<file path="src/rtl/counter_pkg.sv">
// Shared sizing helper for the counter primitive.
`default_nettype none

package counter_pkg;

  // Number of bits needed to hold every value in 0..max_value.
  function automatic int count_width(input int max_value);
    return $clog2(max_value + 1);
  endfunction

endpackage

`default_nettype wire

</file>
<file path="src/rtl/counter.sv">
// Saturating up-counter with level-sensitive enable; flags completion at MAX.
`default_nettype none

module counter
  import counter_pkg::*;
#(
  parameter int MAX_COUNTER_VALUE = 160,
  localparam int W = count_width(MAX_COUNTER_VALUE)
) (
  input  logic         clock_i,
  input  logic         reset_i,
  input  logic         enable_i,
  output logic         finished_o,
  output logic [W-1:0] counter_val_o
);

  localparam logic [W-1:0] MAX_VAL = W'(MAX_COUNTER_VALUE);
  localparam logic [W-1:0] ONE     = W'(1);

  if (MAX_COUNTER_VALUE < 1) begin : g_bad_max
    $fatal(1, "counter: MAX_COUNTER_VALUE must be >= 1");
  end

  logic [W-1:0] count;
  logic         at_max;

  assign at_max = (count == MAX_VAL);

  // Saturate at MAX so the register can never wrap or overflow W.
  always_ff @(posedge clock_i) begin
    if (reset_i) begin
      count <= '0;
    end else if (enable_i && !at_max) begin
      count <= count + ONE;
    end
  end

  assign counter_val_o = count;
  assign finished_o    = at_max;

endmodule

`default_nettype wire

</file>
<file path="config.mk">
export PLATFORM = asap7
export DESIGN_NAME = counter
export DESIGN_NICKNAME = d
export VERILOG_FILES = /design/src/rtl/counter_pkg.sv /design/src/rtl/counter.sv
export SDC_FILE = /design/constraint.sdc
export NUM_CORES = 1
export LEC_CHECK = 0
export BUFFER_PORTS_ARGS = -buffer_cell BUFx2_ASAP7_75t_R
export CAP_MARGIN = 0
export CORE_AREA = 1.2 1.2 5.3 5.5
export CORNER = WC
export CTS_CLUSTER_DIAMETER = 10
export DETAILED_ROUTE_END_ITERATION = 8
export DIE_AREA = 0 0 6.5 6.7
export PLACE_DENSITY_LB_ADDON = 0.2
export SETUP_SLACK_MARGIN = 50.0
export SLEW_MARGIN = 10
export SYNTH_ARGS = -nofsm -noshare
export SYNTH_HDL_FRONTEND = slang
export SYNTH_SLANG_ARGS = --single-unit
</file>
<file path="constraint.sdc">
# times in ps, capacitances in fF
create_clock -name clock_i -period 330 [get_ports clock_i]
set_input_delay 33 -clock clock_i [delete_from_list [all_inputs] [get_ports clock_i]]
set_output_delay 33 -clock clock_i [all_outputs]
set_load 3 [all_outputs]
</file>
==> parameters.txt, run 1 <==
Parameter                              Value

Clock network
  Sink count of the clock tree    8
  Cell at the root of the clock tree    BUFx2
  Clock latency of the later-clocked register in the worst-skew pair    about 55 ps
  Total CTS buffers    3
  Reg clk slew, reported paths    24 ps
  Clock H-tree levels    1
  TritonCTS clock tree    built
  CTS max path bufs    2

STA
  Shortest clock period the worst path allows after layout    348.5 ps
  Max frequency    2.870 GHz
  Count of pins over their slew limit    0
  Final number of hold-violating endpoints    0
  Slew at the pin with the worst max-slew slack    between 70 and 80 ps
  Share of the cycle needed by the critical path after routing    105.6%
  Clock tree skew after final layout    3.341 ps
  Final setup viols    1
  Unrepaired setup endpoints after global routing    yes
  Worst slew margin    between 70% and 80%
  Worst path setup slack after routing    -18.47 ps

Pwr
  Total power of the final layout    0.04403 mW
  Net switching share of the total power    23.72%
  Leakage power of the design    124.6 nW
  Design internal power    0.03346 mW
  Power density normalized to cell area    around 5200 nW/um^2
  Total net switching power    between 0.01 and 0.015 mW
  Worst vdd ir    1.246 mV
  Combinational power share    between 10% and 20%
  Part of the total power dissipated in the clock network    33.7%
  Fraction of power consumed by sequential logic    53.1%

Setup path
  Class of the most critical setup path    reg -> out
  RR Startpoint    counter_val_o[1]$_SDFFE_PP0P_
  Delay of the slowest cell on the worst path    80 ps
  Crit end category    output port
  Maximum net fanout on the critical path    2
  Critical path origin    counter_val_o[1]$_SDFFE_PP0P_
  Kind of cell adding the most delay to the critical path    simple AND/OR/NAND/NOR gates
  Data arrival time of the critical path    315 ps
  Logic depth of the worst register-to-register path    4
  Data required time at the worst endpoint    297 ps
  Worst path bufs/invs    2
  Worst setup slack for register-to-register paths    26 ps
  Critical-path cell list    BUFx3 -> AND3x1 -> AND5x1 -> AND2x2 -> BUFx6f
  Critical Path Slowest Stage Cell    DFFHQNx1
  Reg2Reg Capture Point    counter_val_o[7]$_SDFFE_PP0P_
  Kind of launch point of the worst setup path    flop

Synthesis
  Post-synthesis area per instance    0.1244 sq um
  Count of state elements after synthesis    8
  Largest area contributor in the netlist    DFFHQNx1
  Portion of the post-synthesis area used by sequential elements    roughly 40%
  Total nets after synthesis    50
  Area share of the leading cell type in the synthesized netlist    39.90%
  Number of distinct library cell variants in the gate-level netlist after synthesis    17
  Yosys Warn Count    1
  Cell types with the largest area share after synthesis    DFFHQNx1, OAI21x1, INVx1
  Mapped Area    5.847 sq um
  Gate Count Post-Synth    47

Finish
  Area delta synth->final    43.63%
  Post-route standard cell area excluding fillers    8.398 sq um
  Count of antenna diodes in the layout    0
  Share of post-route cells with drive strength above 1    approximately 50%
  Final nets    71
  Largest register FFs    8

Hold path
  Worst-case hold path end point    counter_val_o[7]$_SDFFE_PP0P_
  Type of the worst min-delay path    in -> reg
  Worst hold path stage count    3
  Worst Min Path Start    reset_i

Global route
  Largest net degree at the start of global routing    7
  M3 global-route usage    5.107%
  M2 Track Usage GR    just under 7%
  Vias in the first global route    436
  Peak-usage layer in the global routing report    M2
  M4 Use GR    2.231%
  Wire length of the first global-routing pass    ~170 microns
  Total overflow reported by the global router    0
  Total track usage    3.231%

Run status
  Outcome    complete, but fails checks
  Violated checks    negative setup slack

Floorplan
  Starting Density    35.65%
  Core ar.    16.40 sq um
  Die X    roughly 6.5 microns
  Count of boundary I/O pins    12
  Number of standard-cell rows in the floorplan    15
  Total Die Area    43.55 sq um
  Die boundary height    6.700 microns

Route
  Average vias per placed instance    4.708
  Routed WL per cell    1.010 microns
  Final routed wirelength across all metal layers    97 microns
  Detailed-route via count    452
  First-iteration detailed-routing DRC count    5
  Number of nets with antenna violations after routing    0
  First-pass DRT Iterations    2
  DRC violation count after routing    0

Placed design
  Number of port buffers    11
  Placement Cell Area    7.611 sq um
  RD Place Congestion    0.4489
  DP HPWL    79.70 microns

Job
  Max-cap violations    0
## synthesized netlist by cell type, drive strengths merged
cell type   n
AND3        4
OR5         1
AO21        1
BUF         2
AND5        1
OR3         4
OR2         4
AND2        3
DFFHQN      8
AOI21       3
OAI21       4
INV        10
XNOR2       2
## power groups by stage
stage | clock network (mW) | logic [mW] | registers (mW)
floorplan | 0 | 0.00272 | 0.0242
global placement | 0 | 0.00448 | 0.0241
detailed placement | 0 | 0.00446 | 0.0241
CTS | 0.0149 | 0.00551 | 0.0234
global route | 0.0162 | 0.00609 | 0.0234
finish | 0.0149 | 0.00579 | 0.0234
## through the flow
step                setup slack (ps)  instances  hold WS, ps  utilization [%]  setup TNS [ps]
finish                        -18.47         96        18.26            51.20          -18.47
global route                  -32.75         96        16.54            51.20          -32.75
CTS                           -19.97         96        17.70            50.76          -19.97
detailed placement             12.92         90        57.75            46.40               0
global placement               15.84         90        56.56            46.40               0
floorplan                     -1.824         47        24.32                -          -1.824
## tightest hold or removal path: stages
cell and delay (ps):
BUFx2 19, BUFx2 28, AOI21x1 13
## kinds of logic after synthesis
group	synth area share, %
and+or+nand+nor	27.68
buffers and inverters	11.47
AOI/OAI and AO/OA	15.46
DFF	39.90
xor gates and xnor gates	5.486
## repair_timing
item,in CTS,in global routing
resized for setup,10,4
pin swaps,7,4
cloned,0,0
endpoints found under the hold margin,2,0
hold buffers,1,0
setup buffers,2,0
setup endpoints to repair,5,8
## cell type report
type	instances	area (sq um)
inverters	10	0.5103
fillers	101	8.004
flip-flops and latches	8	2.333
multi-input cells	27	2.901
repair buffers	18	1.560
clock buffers	3	0.2187
well taps	30	0.8748
## cells in the final DEF, fill, tap and decap left out
master / count
BUFx2: 14
BUFx6f: 2
DFFHQNx1: 8
AOI21x1: 3
BUFx4f: 1
AND3x1: 3
INVx4: 1
OR2x2: 2
AO21x1: 1
XNOR2x2: 2
OAI21x1: 4
OR5x1: 1
OR2x6: 1
AND3x2: 1
AND5x1: 1
INVx2: 2
BUFx3: 4
INVx1: 7
AND2x2: 3
OR2x4: 1
OR3x1: 4
## layer usage
layer  share of wire, %  routed length (microns)
M7                    0                        0
M4                  7.2                        7
M5                  3.1                        3
M6                    0                        0
M2                   44                       43
M3                   43                       42
## worst max path at each step
stage / endpoint / depth (start not counted)
2_1_floorplan: counter_val_o[7]$_SDFFE_PP0P_ / 5
3_3_place_gp: counter_val_o[7]$_SDFFE_PP0P_ / 4
3_5_place_dp: counter_val_o[7]$_SDFFE_PP0P_ / 4
4_1_cts: finished_o / 5
5_1_grt: finished_o / 5
6_report: finished_o / 5
No activity file was read; power rests on OpenSTA's default activity.
==> inputs of run 2 (changes only) <==
--- a/config.mk
+++ b/config.mk
@@ -13,7 +13,7 @@
 export DETAILED_ROUTE_END_ITERATION = 8
 export DIE_AREA = 0 0 6.5 6.7
 export PLACE_DENSITY_LB_ADDON = 0.2
-export SETUP_SLACK_MARGIN = 50.0
+export SETUP_SLACK_MARGIN = 10.0
 export SLEW_MARGIN = 10
 export SYNTH_ARGS = -nofsm -noshare
 export SYNTH_HDL_FRONTEND = slang
==> constraint.sdc (replaced) <==
# times in ps, capacitances in fF
create_clock -name clock_i -period 380 [get_ports clock_i]
set_input_delay 38 -clock clock_i [delete_from_list [all_inputs] [get_ports clock_i]]
set_output_delay 38 -clock clock_i [all_outputs]
set_load 3 [all_outputs]
==> run 2 against run 1 <==
- register-to-register slack improved by 24 ps
- non-clock buffer count is 3 lower
- sequential share of layout area up 2.0 points
- die area is the same
- utilization fell by 3.5 points
- critical path depth fell by 1
- sequential cell count stayed put
- via count fell by 2.9%
- wire length down 7.2%
- design area shrank 6.8%
- critical path type unchanged
- the run now ends clean
==> parameters.txt, run 2 (synthesis gave the netlist of run 1 again) <==
Parameter                              Value

Floorplan
  Die X    6.500 microns (unchanged)
  Die boundary height    6.700 microns (unchanged)
  Starting Density    35.65% (unchanged)
  Total Die Area    43.55 sq um (unchanged)
  Number of standard-cell rows in the floorplan    15 (unchanged)
  Core ar.    16.40 sq um (unchanged)
  Count of boundary I/O pins    12 (unchanged)

Route
  Detailed-route via count    439 (-2.9%)
  Routed WL per cell    0.9677 microns (-4.2%)
  Final routed wirelength across all metal layers    90 microns (-7.2%)
  WL M2    34 microns (-21%)
  First-pass DRT Iterations    1 (-1)
  First-iteration detailed-routing DRC count    0 (-5)
  Average vias per placed instance    4.720 (+0.26%)
  M3 Routed Length    39 microns (-7.1%)
  Wire length on M4    11 microns (+57%)
  DRC violation count after routing    0 (unchanged)
  Number of nets with antenna violations after routing    0 (unchanged)

Global route
  Peak-usage layer in the global routing report    M3
  M4 Use GR    2.716% (+0.48 points)
  Vias in the first global route    413 (-5.3%)
  M3 global-route usage    5.488% (+0.38 points)
  Total overflow reported by the global router    0 (unchanged)
  Total track usage    3.025% (-0.21 points)
  Wire length of the first global-routing pass    156 microns (-8.2%)
  M2 Track Usage GR    4.876% (-2.0 points)
  Largest net degree at the start of global routing    7 (unchanged)

Job
  Max-cap violations    0 (unchanged)

Placed design
  Number of port buffers    11 (unchanged)
  DP HPWL    73.70 microns (-7.5%)
  Worst setup slack after placement    47.82 ps (+34.90 ps)
  RD Place Congestion    0.4479 (-0.22%)

Setup path
  Kind of cell adding the most delay to the critical path    simple AND/OR/NAND/NOR gates
  Class of the most critical setup path    reg -> out
  Critical Path Slowest Stage Cell    DFFHQNx1
  Worst setup slack for register-to-register paths    50 ps (+24 ps)
  Logic depth of the worst register-to-register path    5 (+1)
  Reg2Reg Capture Point    counter_val_o[5]$_SDFFE_PP0P_
  Critical-path cell list    AND3x1 -> AND5x1 -> AND2x2 -> BUFx3
  Delay of the slowest cell on the worst path    94 ps (+14 ps)
  Data required time at the worst endpoint    342 ps (+45 ps)
  Crit end category    output port
  RR Startpoint    counter_val_o[0]$_SDFFE_PP0P_
  Worst path bufs/invs    1 (-1)
  Data arrival time of the critical path    318 ps (+3 ps)
  Kind of launch point of the worst setup path    flop
  Maximum net fanout on the critical path    4 (+2)

Finish
  Commonest non-fill, non-tap cell in the layout    BUFx2
  Utilization of the core after routing    47.73% (-3.5 points)
  Most frequent cells in the layout    BUFx2, INVx1, DFFHQNx1
  Filler instances    90 (-11%)
  Total area of multi-input combinational cells    2.843 sq um (-2.0%)
  Area delta synth->final    33.91%
  Share of post-route cells with drive strength above 1    46.03% (-5.5 points)
  Final nets    68 (-4.2%)
  Count of antenna diodes in the layout    0 (unchanged)
  Largest register FFs    8 (unchanged)
  Area taken by flip-flops and latches    2.333 sq um (unchanged)

Pwr
  Power density normalized to cell area    4669 nW/um^2 (-11%)
  Fraction of power consumed by sequential logic    55.9% (+2.8 points)
  Total power of the final layout    0.03656 mW (-17%)
  Net switching share of the total power    22.96% (-0.75 points)
  Leakage power of the design    107.2 nW (-14%)
  Total net switching power    0.008395 mW (-20%)
  Part of the total power dissipated in the clock network    34.5% (+0.8 points)
  Combinational power share    9.6% (-3.5 points)
  Design internal power    0.02806 mW (-16%)
  Worst vdd ir    1.011 mV (-19%)

Clock network
  Clock H-tree levels    1 (unchanged)
  Clock latency of the later-clocked register in the worst-skew pair    55 ps (about the same)
  Total CTS buffers    3 (unchanged)
  Cell at the root of the clock tree    BUFx2
  Sink count of the clock tree    8 (unchanged)
  Reg clk slew, reported paths    24 ps (about the same)
  CTS max path bufs    2 (unchanged)
  TritonCTS clock tree    built

STA
  Final number of hold-violating endpoints    0 (unchanged)
  Clock tree skew after final layout    3.652 ps (+0.3111 ps)
  Max frequency    2.805 GHz
  Unrepaired setup endpoints after global routing    no
  Worst path setup slack after routing    23.54 ps (+42.02 ps)
  Shortest clock period the worst path allows after layout    356.5 ps
  Worst slew margin    77.64% (+0.12 points)
  Share of the cycle needed by the critical path after routing    93.80%
  Count of pins over their slew limit    0 (unchanged)
  Slew at the pin with the worst max-slew slack    71.57 ps (-0.3884 ps)
  Total Negative Setup Slacks    0 ps (+18.47 ps)
  Final setup viols    0 (-1)

Hold path
  Worst-case hold path end point    counter_val_o[7]$_SDFFE_PP0P_
  Type of the worst min-delay path    in -> reg
  Worst hold path stage count    3 (unchanged)
  Worst Min Path Start    reset_i

Run status
  Outcome    completed
run 2: worst max path at each step:
stage                                    end                           from  cells past startpoint
6_report                          finished_o  counter_val_o[3]$_SDFFE_PP0P_                      4
5_1_grt                           finished_o  counter_val_o[3]$_SDFFE_PP0P_                      4
4_1_cts                           finished_o  counter_val_o[3]$_SDFFE_PP0P_                      4
3_5_place_dp   counter_val_o[7]$_SDFFE_PP0P_  counter_val_o[0]$_SDFFE_PP0P_                      4
3_3_place_gp   counter_val_o[7]$_SDFFE_PP0P_  counter_val_o[0]$_SDFFE_PP0P_                      4
2_1_floorplan  counter_val_o[7]$_SDFFE_PP0P_  counter_val_o[0]$_SDFFE_PP0P_                      5
run 2: final cells by class:
type                    instances  area share (%)
inverters                      10           5.773
well taps                      30           11.17
clock buffers                   3           2.793
repair buffers                 15           14.15
flip-flops and latches          8           29.80
multi-input cells              27           36.31
run 2: tightest hold or removal path, stage by stage:
cell,delay [ps]
BUFx2,19
BUFx2,28
AOI21x1,13
run 2: power by group through the flow:
stage	sequential [mW]	combinational (mW)	clock, mW
after floorplan	0.0211	0.00237	0
after global placement	0.0211	0.00342	0
after detailed placement	0.0211	0.00339	0
after CTS	0.0205	0.00354	0.0127
after global routing	0.0205	0.00369	0.0140
final	0.0204	0.00351	0.0126
run 2: what timing repair did:
item                                    in CTS  in global routing
resized for setup                            0                  1
endpoints found under the setup margin       0                  1
hold buffers                                 1                  0
hold endpoints to repair                     1                  0
setup buffers                                0                  1
run 2: stage by stage:
stage	hold slack (ps)	cell area, sq um	cells
after floorplan	29.32	5.847	47
after global placement	61.20	7.450	88
after detailed placement	61.92	7.450	88
after CTS	22.03	7.742	92
after global routing	20.03	7.829	93
final	22.00	7.829	93
run 2: metal layers:
metal / vias up / part of all wire, %
M2: 220 / 38
M6: 0 / 0
M4: 11 / 12
M1: 183 / -
M7: - / 0
M3: 25 / 43
M5: 0 / 5.6
==> inputs of run 3 (changes only) <==
==> constraint.sdc (replaced) <==
# times in ps, capacitances in fF
create_clock -name clock_i -period 380 [get_ports clock_i]
set_input_delay 38 -clock clock_i [delete_from_list [all_inputs] [get_ports clock_i]]
set_output_delay 38 -clock clock_i [all_outputs]
set_load 1 [all_outputs]
==> run 3 against run 2 <==
- combinational power fell by 8.8%
- non-clock buffer count fell by 1
- worst setup slack improved by 1.9 ps
- register-to-register slack barely moved
- design area fell by 1.1%
- final cell count fell by 1.1%
- hold slack barely moved
- sequential cell count did not move
- total power fell by 0.76%
- die area did not move
- fmax rose by 0.53%
- utilization fell by 0.53 points
- critical path type unchanged
- largest power group unchanged
==> parameters.txt, run 3 (synthesis gave the netlist of run 1 again) <==
Parameter                              Value

Run status
  Outcome    completed

Clock network
  TritonCTS clock tree    built
  Sink count of the clock tree    8 (unchanged)
  Count of cells resized by post-cts repair    0 (unchanged)
  Total CTS buffers    3 (unchanged)
  Reg clk slew, reported paths    24 ps (about the same)
  Cell at the root of the clock tree    BUFx2
  Clock H-tree levels    1 (unchanged)
  Number of post-CTS setup repair buffers    0 (unchanged)
  Clock latency of the later-clocked register in the worst-skew pair    55 ps (about the same)
  Hold buffer count at cts    1 (unchanged)
  CTS max path bufs    2 (unchanged)

STA
  Shortest clock period the worst path allows after layout    354.6 ps (-1.864 ps)
  Total Negative Setup Slacks    0 ps (unchanged)
  Max frequency    2.820 GHz (+0.53%)
  Count of pins over their slew limit    0 (unchanged)
  Unrepaired setup endpoints after global routing    no
  Share of the cycle needed by the critical path after routing    93.31% (-0.49 points)
  Worst slack on hold paths    22.00 ps (-0.003500 ps)
  Clock tree skew after final layout    3.540 ps (-0.1125 ps)
  Final number of hold-violating endpoints    0 (unchanged)
  Final setup viols    0 (unchanged)
  Slew at the pin with the worst max-slew slack    71.82 ps (+0.2580 ps)
  Worst slew margin    77.55% (-0.081 points)

Setup path
  Reg2Reg Capture Point    counter_val_o[5]$_SDFFE_PP0P_
  Kind of launch point of the worst setup path    flop
  Class of the most critical setup path    reg -> out
  Logic depth of the worst register-to-register path    5 (unchanged)
  End of the critical path    finished_o
  RR Startpoint    counter_val_o[0]$_SDFFE_PP0P_
  Crit end category    output port
  Data required time at the worst endpoint    342 ps (about the same)
  Critical path origin    counter_val_o[3]$_SDFFE_PP0P_
  Maximum net fanout on the critical path    4 (unchanged)
  Data arrival time of the critical path    317 ps (-2 ps)
  Worst setup slack for register-to-register paths    51 ps (about the same)

Job
  Max-cap violations    0 (unchanged)

Finish
  Final nets    67 (-1.5%)
  Filler instances    91 (+1.1%)
  Largest register FFs    8 (unchanged)
  Most frequent cells in the layout    BUFx2, INVx1, DFFHQNx1
  Count of antenna diodes in the layout    0 (unchanged)
  Area delta synth->final    32.41%
  Share of post-route cells with drive strength above 1    45.16% (-0.87 points)
  Post-route standard cell area excluding fillers    7.742 sq um (-1.1%)
  Commonest non-fill, non-tap cell in the layout    BUFx2

Global route
  Vias in the first global route    413 (unchanged)
  Total overflow reported by the global router    0 (unchanged)
  Wire length of the first global-routing pass    156 microns (unchanged)
  Total track usage    3.025% (unchanged)
  Largest net degree at the start of global routing    7 (unchanged)

Floorplan
  Starting Density    35.65% (unchanged)
  Count of boundary I/O pins    12 (unchanged)
  Die X    6.500 microns (unchanged)
  Core ar.    16.40 sq um (unchanged)
  Number of standard-cell rows in the floorplan    15 (unchanged)
  Die boundary height    6.700 microns (unchanged)
  Total Die Area    43.55 sq um (unchanged)

Route
  Detailed-route via count    438 (-0.23%)
  WL M2    32 microns (-5.9%)
  First-iteration detailed-routing DRC count    0 (unchanged)
  DRC violation count after routing    0 (unchanged)
  Routed WL per cell    0.9565 microns (-1.2%)
  Top Layer Used    M5
  Average vias per placed instance    4.761 (+0.86%)
  Final routed wirelength across all metal layers    88 microns (-2.2%)
  First-pass DRT Iterations    1 (unchanged)
  Number of nets with antenna violations after routing    0 (unchanged)
  Wire length on M4    12 microns (+9.1%)
  M3 Routed Length    38 microns (-2.6%)

Pwr
  Total power of the final layout    0.03628 mW (-0.76%)
  Power density normalized to cell area    4686 nW/um^2 (+0.36%)
  Worst vdd ir    0.9941 mV (-1.7%)
  Leakage power of the design    104.5 nW (-2.5%)

Placed design
  RD Place Congestion    0.4479 (unchanged)
  Placement Cell Area    7.450 sq um (unchanged)
  Number of port buffers    11 (unchanged)
  DP HPWL    73.70 microns (unchanged)

Hold path
  Worst Min Path Start    reset_i
  Type of the worst min-delay path    in -> reg
==> run 3: changes by cell type in the layout (fill, tap and decap cells not counted), sizes merged <==
| cell | delta |
|---|---|
| BUF | -1 |
==> run 3: how the worst min path moves through the flow <==
stage / to / slack (ps) / depth (start not counted)
after floorplan: counter_val_o[0]$_SDFFE_PP0P_ / 29 / 1
after global placement: counter_val_o[7]$_SDFFE_PP0P_ / 61 / 2
after detailed placement: counter_val_o[7]$_SDFFE_PP0P_ / 62 / 2
after CTS: counter_val_o[7]$_SDFFE_PP0P_ / 22 / 3
after global routing: counter_val_o[7]$_SDFFE_PP0P_ / 20 / 3
final: counter_val_o[7]$_SDFFE_PP0P_ / 22 / 3
==> run 3: metrics by stage <==
stage	util, %	std cells	setup WS [ps]
finish	47.20	92	25.41
global route	47.20	92	10.53
CTS	47.20	92	22.40
detailed placement	45.42	88	47.82
global placement	45.42	88	51.78
floorplan	-	47	48.13
==> run 3: per-layer routing <==
metal	vias to the layer above	track usage (%)
M5	0	2.058
M3	33	5.488
M2	213	4.876
M1	181	-
M6	0	0
M7	-	0
M4	11	2.716
==> run 3: worst max-delay path, stage by stage, from the launching register on <==
cell	delay [ps]
DFFHQNx1	95
AND3x1	43
AND5x1	65
AND2x2	33
BUFx2	26
==> run 3: power by group <==
group	switching, mW	internal [mW]	total [mW]
logic	0.00147	0.00165	0.00320
registers	0.000301	0.0201	0.0204
clock network	0.00636	0.00627	0.0126
==> run 3: cell type report <==
class	instances	area, sq um	share of cell area [%]
clock buffers	3	0.2187	2.825
inverters	10	0.4520	5.838
multi-input cells	27	2.843	36.72
flip-flops and latches	8	2.333	30.13
well taps	30	0.8748	11.30
repair buffers	14	1.021	13.18
